**src/rtl/crc5_check.sv**
```systemverilog
// Receive-side USB CRC5 checker: runs the x^5+x^2+1 LFSR over payload plus
// transmitted CRC bits and flags a good packet when the fixed residue is left.
module crc5_check #(
    parameter int unsigned DATA_BITS   = 11,
    parameter logic [4:0]  CRC_INIT    = 5'b11111,
    parameter logic [4:0]  CRC_RESIDUE = 5'b01100
) (
    input  logic       clk,
    input  logic       rst,
    input  logic       chk_start,
    input  logic       bit_valid,
    input  logic       s_in,
    input  logic       chk_ack,
    output logic       chk_busy,
    output logic       chk_done,
    output logic       chk_ok,
    output logic [4:0] crc_q
);

    localparam int unsigned   CW        = $clog2(DATA_BITS + 6);
    localparam logic [CW-1:0] LAST_DATA = CW'(DATA_BITS - 1);
    localparam logic [CW-1:0] LAST_CRC  = CW'(DATA_BITS + 4);
    localparam logic [CW-1:0] CNT_ONE   = CW'(1);

    typedef enum logic [1:0] {
        IDLE = 2'd0,
        DATA = 2'd1,
        CRC  = 2'd2,
        DONE = 2'd3
    } state_t;

    state_t        state_q;
    logic [CW-1:0] cnt_q;
    logic          busy_q;
    logic          done_q;
    logic          ok_q;
    logic          fb;
    logic [4:0]    crc_d;

    assign fb    = s_in ^ crc_q[4];
    assign crc_d = {crc_q[3:0], 1'b0} ^ (fb ? 5'b00101 : 5'b00000);

    // A start pulse always wins: it restarts from any state and drops any
    // bit presented in the same cycle.
    always_ff @(posedge clk or posedge rst) begin
        if (rst) begin
            state_q <= IDLE;
            crc_q   <= CRC_INIT;
            cnt_q   <= '0;
            busy_q  <= 1'b0;
            done_q  <= 1'b0;
            ok_q    <= 1'b0;
        end else if (chk_start) begin
            state_q <= DATA;
            crc_q   <= CRC_INIT;
            cnt_q   <= '0;
            busy_q  <= 1'b1;
            done_q  <= 1'b0;
            ok_q    <= 1'b0;
        end else begin
            case (state_q)
                IDLE: begin
                    busy_q <= 1'b0;
                end
                DATA: begin
                    if (bit_valid) begin
                        crc_q <= crc_d;
                        cnt_q <= cnt_q + CNT_ONE;
                        if (cnt_q == LAST_DATA) begin
                            state_q <= CRC;
                        end
                    end
                end
                CRC: begin
                    if (bit_valid) begin
                        crc_q <= crc_d;
                        cnt_q <= cnt_q + CNT_ONE;
                        if (cnt_q == LAST_CRC) begin
                            state_q <= DONE;
                            busy_q  <= 1'b0;
                            done_q  <= 1'b1;
                            ok_q    <= (crc_d == CRC_RESIDUE);
                        end
                    end
                end
                DONE: begin
                    if (chk_ack) begin
                        state_q <= IDLE;
                        done_q  <= 1'b0;
                        ok_q    <= 1'b0;
                    end
                end
                default: begin
                    state_q <= IDLE;
                    busy_q  <= 1'b0;
                    done_q  <= 1'b0;
                    ok_q    <= 1'b0;
                end
            endcase
        end
    end

    assign chk_busy = busy_q;
    assign chk_done = done_q;
    assign chk_ok   = ok_q;

endmodule

```
**config.mk**
```make
export PLATFORM = ihp-sg13g2
export DESIGN_NAME = crc5_check
export DESIGN_NICKNAME = d
export VERILOG_FILES = /design/src/rtl/crc5_check.sv
export SDC_FILE = /design/constraint.sdc
export NUM_CORES = 1
export LEC_CHECK = 0
export BUFFER_PORTS_ARGS = -buffer_cell sg13g2_buf_2
export CORE_AREA = 24 24 87 90
export CTS_BUF_LIST = sg13g2_buf_8
export CTS_CLUSTER_DIAMETER = 150
export DETAILED_ROUTE_END_ITERATION = 8
export DIE_AREA = 0 0 111 114
export SLEW_MARGIN = 0
export SYNTH_ARGS = -nofsm -noshare
export SYNTH_HDL_FRONTEND = slang
export SYNTH_SLANG_ARGS = --single-unit
```
**constraint.sdc**
```tcl
create_clock -name clk -period 1.33 [get_ports clk]
set_input_delay 0.266 -clock clk [delete_from_list [all_inputs] [get_ports clk]]
set_output_delay 0.266 -clock clk [all_outputs]
set_load 0.02 [all_outputs]
```
# Word level (Yosys, flattened, before mapping)
# Cells that the tools add are included.
dict set report totals {
  out_inout_bits 8
  input_bits 6
  wordCells 58
  reg_bits 15
}
dict set report classes {
  mux 27
  addsub 1
  n_eq_ne 11
  bitwise 2
  reduce_logical 11
}
# cell count
set ops {}
lappend ops {{two-way mux 5 bit} 6}
lappend ops {{equality test 5 x 4 -> 1 bit (second input constant)} 3}
lappend ops {{inequality test 3 bit (second input constant)} 5}
lappend ops {{two-way mux 2 bit} 6}
lappend ops {{two-way mux 1 bit} 10}
lappend ops {{case mux 1 bit (2 select lines)} 3}
lappend ops {{case mux 2 bit (3 select lines)} 1}
lappend ops {{AND reduction 6 bit} 1}
lappend ops {{nonzero test 3 bit} 2}
lappend ops {{adder 5 x 1 -> 5 bit (second input constant)} 1}
lappend ops {{XOR 5 x 3 -> 5 bit} 1}
lappend ops {{equality test 2 bit (second input constant)} 2}
lappend ops {{AND reduction 4 bit} 1}
lappend ops {{nonzero test 2 bit} 2}
lappend ops {{nonzero test 4 bit} 1}
lappend ops {{two-way mux 3 bit} 1}
lappend ops {{AND reduction 3 bit} 1}
lappend ops {{equality test 2 x 1 -> 1 bit (second input constant)} 1}
lappend ops {{logical NOT 2 bit} 1}
lappend ops {{AND reduction 2 bit} 1}
lappend ops {{OR reduction 2 bit} 1}
lappend ops {{XOR 1 bit} 1}

# Longest topological paths before layout
dict set report logic_depth {
  depth_word 8
  depth_mapped 5
  depth_no_buf 4
}

# Worst setup path before layout
# Ideal clock, no wire load.
dict set report synth_timing {
  path_type {register to register}
  startpoint {register state_q[0]}
  endpoint {register crc_q[1]}
  setup_slack_ns 0.385
  setup_ns 0.124
  path_stages_with_launch 6
  period_less_slack_ns 0.945
  t_arrival_ns 0.820
  path_buffers 1
  required_time_ns 1.206
  path_cell_list {dfrbpq_1 -> buf_16 -> xor2_1 -> nand2_2 -> mux2_1 -> nor2_2}
}
dict set report synth_between {
  elab_chain_cells 4
  elab_cells_between_ends 5
  classes_between {eq/ne (2); reduce/logical (3)}
}
# item line
set synth_lines {}
lappend synth_lines {{from (decl)} 32} ;# state_t state_q;
lappend synth_lines {{from (signal assigned)} 47} ;# state_q <= IDLE;
lappend synth_lines {{from (signal assigned)} 54} ;# state_q <= DATA;
lappend synth_lines {{from (signal assigned)} 70} ;# state_q <= CRC;
lappend synth_lines {{equality test 2 bit or equality test 2 x 1 -> 1 bit (tied branches)} 61} ;# case (state_q)
lappend synth_lines {{OR reduction 2 bit (no line) *} -}
lappend synth_lines {{nonzero test 2 bit (no line) *} -}
lappend synth_lines {{AND reduction 2 bit (no line) *} -}
lappend synth_lines {{to (signal assigned)} 67} ;# crc_q <= crc_d;
lappend synth_lines {{to (signal assigned)} 76} ;# crc_q <= crc_d;
lappend synth_lines {{to (decl)} 17} ;# output logic [4:0] crc_q
# Mark *: on every way between the ends. The rest lies on a longest branch, timed or not.
# A chain may end at the register's enable or synchronous reset.

# Final worst setup path
dict set report layout_timing {
  startpoint {register state_q[1]}
  endpoint {register crc_q[3]}
}
# Same word-level chain as after synthesis.

==> metrics.cfg <==
[run_status]
status=finished, final reports clean

[routing]
drcViolationCount=0
routed_wl_mm=2.41
ant_nets=0
drtIter0Drc=48
vias=605
viasPerCell=5.82
routedWlPerCell_um=23.1
first_pass_iters=4

[yosys]
syn_area_sq_um=1440
synth_warnings=1
syn-num-nets=89
avgSynthCellArea_sq_um=17.4
ys_types=26
ys_seq_area_share_pct=50.9
synth_top_cell_by_area=dfrbpq_1
synth_top_area_share_pct=50.9
syn_inst=83
synth_area_leaders=dfrbpq_1, xor2_1, nor2_1
ys_ff_latch=15

[floorplanning]
num_rows=16
die_height_um=114
dieArea_sq_um=12700
core_area_sq_um=3800
initial_core_util_pct=38.0
die_w_um=111
n_tap_cell=0
ios=14

[power_and_ir_drop]
seq_power_share_pct=57.3
power_w=0.00109
power.internal_w=0.000922
peakVddDrop_mv=2.94
comb_power_share_pct=5.3
leakage_nw=140
p_switching_w=0.000170
p_per_area_nw_per_um2=657
p_sw_share_pct=15.6
pwr-share-clk_pct=37.3

[critical_path]
cpPeakStageDelay_ns=0.25
cp_top_family=flip-flops
path_buf_inv=0
cp-end-kind=register
crit_path_top_delay_cell=dfrbpq_1
cp_max_fo=8
ff2ff_path_depth=4
crit_type=register to register
crit_chain=xor2_1, nand2_2, mux2_1, nor2_2
startpoint_type=register
cp_num_cells=4
crit_arrival_ns=1.07
worstPathRequired_ns=1.35

[clocking]
cts_setup_buffers=0
ctsHtreeMaxLevel=2
cts.repair.resized=0
cts_tree=built
cts_sinks=15
numCtsBuffers=5
clk_path_buf_depth=2
clkTransAtPathRegs_ns=0.02
cts-root-buf=buf_8
insertion_delay_ns=0.14
postCtsHoldBufs=0

[placement]
hpwlAfterDp_mm=1.81
gp_congestion=0.499
io_buffers=13

[grt]
groute.usage.overall_pct=3.02
grt_start_max_net_pins=9
antenna_found_initial=0
grt_overflow_total=0
grt_pass1_vias=656
grt_pass1_wl_mm=3.97

[sta]
skew_ns=0.00149
max-slew-margin-rel_pct=91.0
tns_ns=0
worst_pin_slew_ns=0.225
drv_fanout=0
grt_setup_unrepaired=no
fin_crit_sh_pct=79.4
slew_viol_final=0
finalSetupViolCount=0
hold_violations=0
fmax_mhz=947
min_period_ns=1.06

[hold_path]
hold_depth=2
hold_class=input pin to register

[layout]
layout-drive-gt1-share_pct=22.1
syn_to_final_growth_pct=15.2
diodes=0
nets=111

[run]
cap_violations=0

==> synthesized netlist by cell type <==
master and number:
mux2_1 3, a22oi_1 1, nor2b_1 1, nor2_1 10, nand2_1 6, nand3_1 3
buf_16 1, xor2_1 6, or4_1 1, nor4_1 2, or3_1 3, dfrbpq_1 15
or2_1 1, inv_1 8, o21ai_1 1, nor3_1 1, and3_1 1, nand2b_1 4
a21oi_1 4, nand3b_1 1, xnor2_1 2, nand2_2 1, nand4_1 2, buf_1 1
nor2_2 3, a221oi_1 1
==> layer usage <==
| layer | track usage, % | share of wire [%] | wire length [um] | vias to the layer above |
|---|---|---|---|---|
| Metal2 | 7.25 | 51 | 1230 | 272 |
| Metal5 | 0 | 0 | 0 | - |
| Metal4 | 0 | 0.46 | 11 | 0 |
| Metal3 | 5.12 | 48 | 1160 | 4 |
| Metal1 | - | - | - | 329 |
==> power groups by stage <==
stage          registers [W]  clock network, W   logic, W
4_1_cts             0.000626          0.000418  0.0000595
5_1_grt             0.000628          0.000436  0.0000651
3_5_place_dp        0.000631                 0  0.0000593
2_1_floorplan       0.000629                 0  0.0000374
3_3_place_gp        0.000631                 0  0.0000586
6_report            0.000626          0.000408  0.0000584
==> through the flow <==
| step | area [sq um] | hold slack [ns] | utilization (%) | instances | worst slack (ns) |
|---|---|---|---|---|---|
| after floorplan | 1440 | 0.278 | - | 83 | 0.385 |
| after global placement | 1540 | 0.286 | 40.5 | 98 | 0.294 |
| after detailed placement | 1540 | 0.297 | 40.5 | 98 | 0.282 |
| final | 1660 | 0.287 | 43.8 | 104 | 0.275 |
| after global routing | 1660 | 0.293 | 43.8 | 104 | 0.167 |
| after CTS | 1660 | 0.280 | 43.8 | 104 | 0.273 |
==> flip-flops by register name, summed over array words and instances, names as in the netlist <==
register  flops
chk_busy      1
chk_done      1
chk_ok        1
cnt_q         5
crc_q         5
state_q       2
==> cell usage in the layout (no fill, tap or decap), types with 2 or more instances in the layout <==
master	synthesis	final
nor4_1	2	2
mux2_1	3	3
buf_1	1	3
dfrbpq_1	15	15
inv_1	8	9
or3_1	3	3
nand4_1	2	2
nand3_1	3	3
buf_2	0	14
a21oi_1	4	4
xnor2_1	2	2
nor2_2	3	3
xor2_1	6	6
nand2b_1	4	4
nand2_1	6	6
buf_8	0	5
nor2_1	10	10
==> area by class of cell <==
class                           count  area [sq um]
Multi-Input combinational cell     58           613
Timing Repair Buffer               17           149
Clock inverter                      1          5.44
Clock buffer                        5           118
Sequential cell                    15           735
Fill cell                         240          2140
Inverter                            8          43.5
==> worst paths after layout <==
kind                                         from                   end  slack (ns)
min reg2reg                  crc_q[0]$_DFFE_PP1P_  crc_q[0]$_DFFE_PP1P_        0.30
max                        state_q[1]$_DFFE_PP0P_  crc_q[3]$_DFFE_PP1P_        0.27
max reg2reg                state_q[1]$_DFFE_PP0P_  crc_q[3]$_DFFE_PP1P_        0.27
min                                     chk_start  chk_done$_DFFE_PP0P_        0.29
min in group asynchronous                     rst  cnt_q[2]$_DFFE_PP0P_        0.52
max in group asynchronous                     rst  crc_q[2]$_DFFE_PP1P_        0.60
==> worst reg2reg max path: cells and delay by family, from the launching register on <==
family                    cells  stage delay, ns
and+or+nand+nor               2            0.25
muxes                         1            0.18
xor gates and xnor gates      1            0.25
DFF                           1            0.25
==> logic make-up (layout without fill, tap and decap cells) <==
logic type	Yosys count	count (layout)	share of synthesized area, %
AND/OR/NAND/NOR	40	40	25.8
multiplexers	3	3	3.77
AO/OA/AOI/OAI	7	7	4.90
buffers and inverters	10	31	6.66
XOR/XNOR	8	8	8.04
flip-flops	15	15	50.9
No activity file was read; power rests on OpenSTA's default activity.
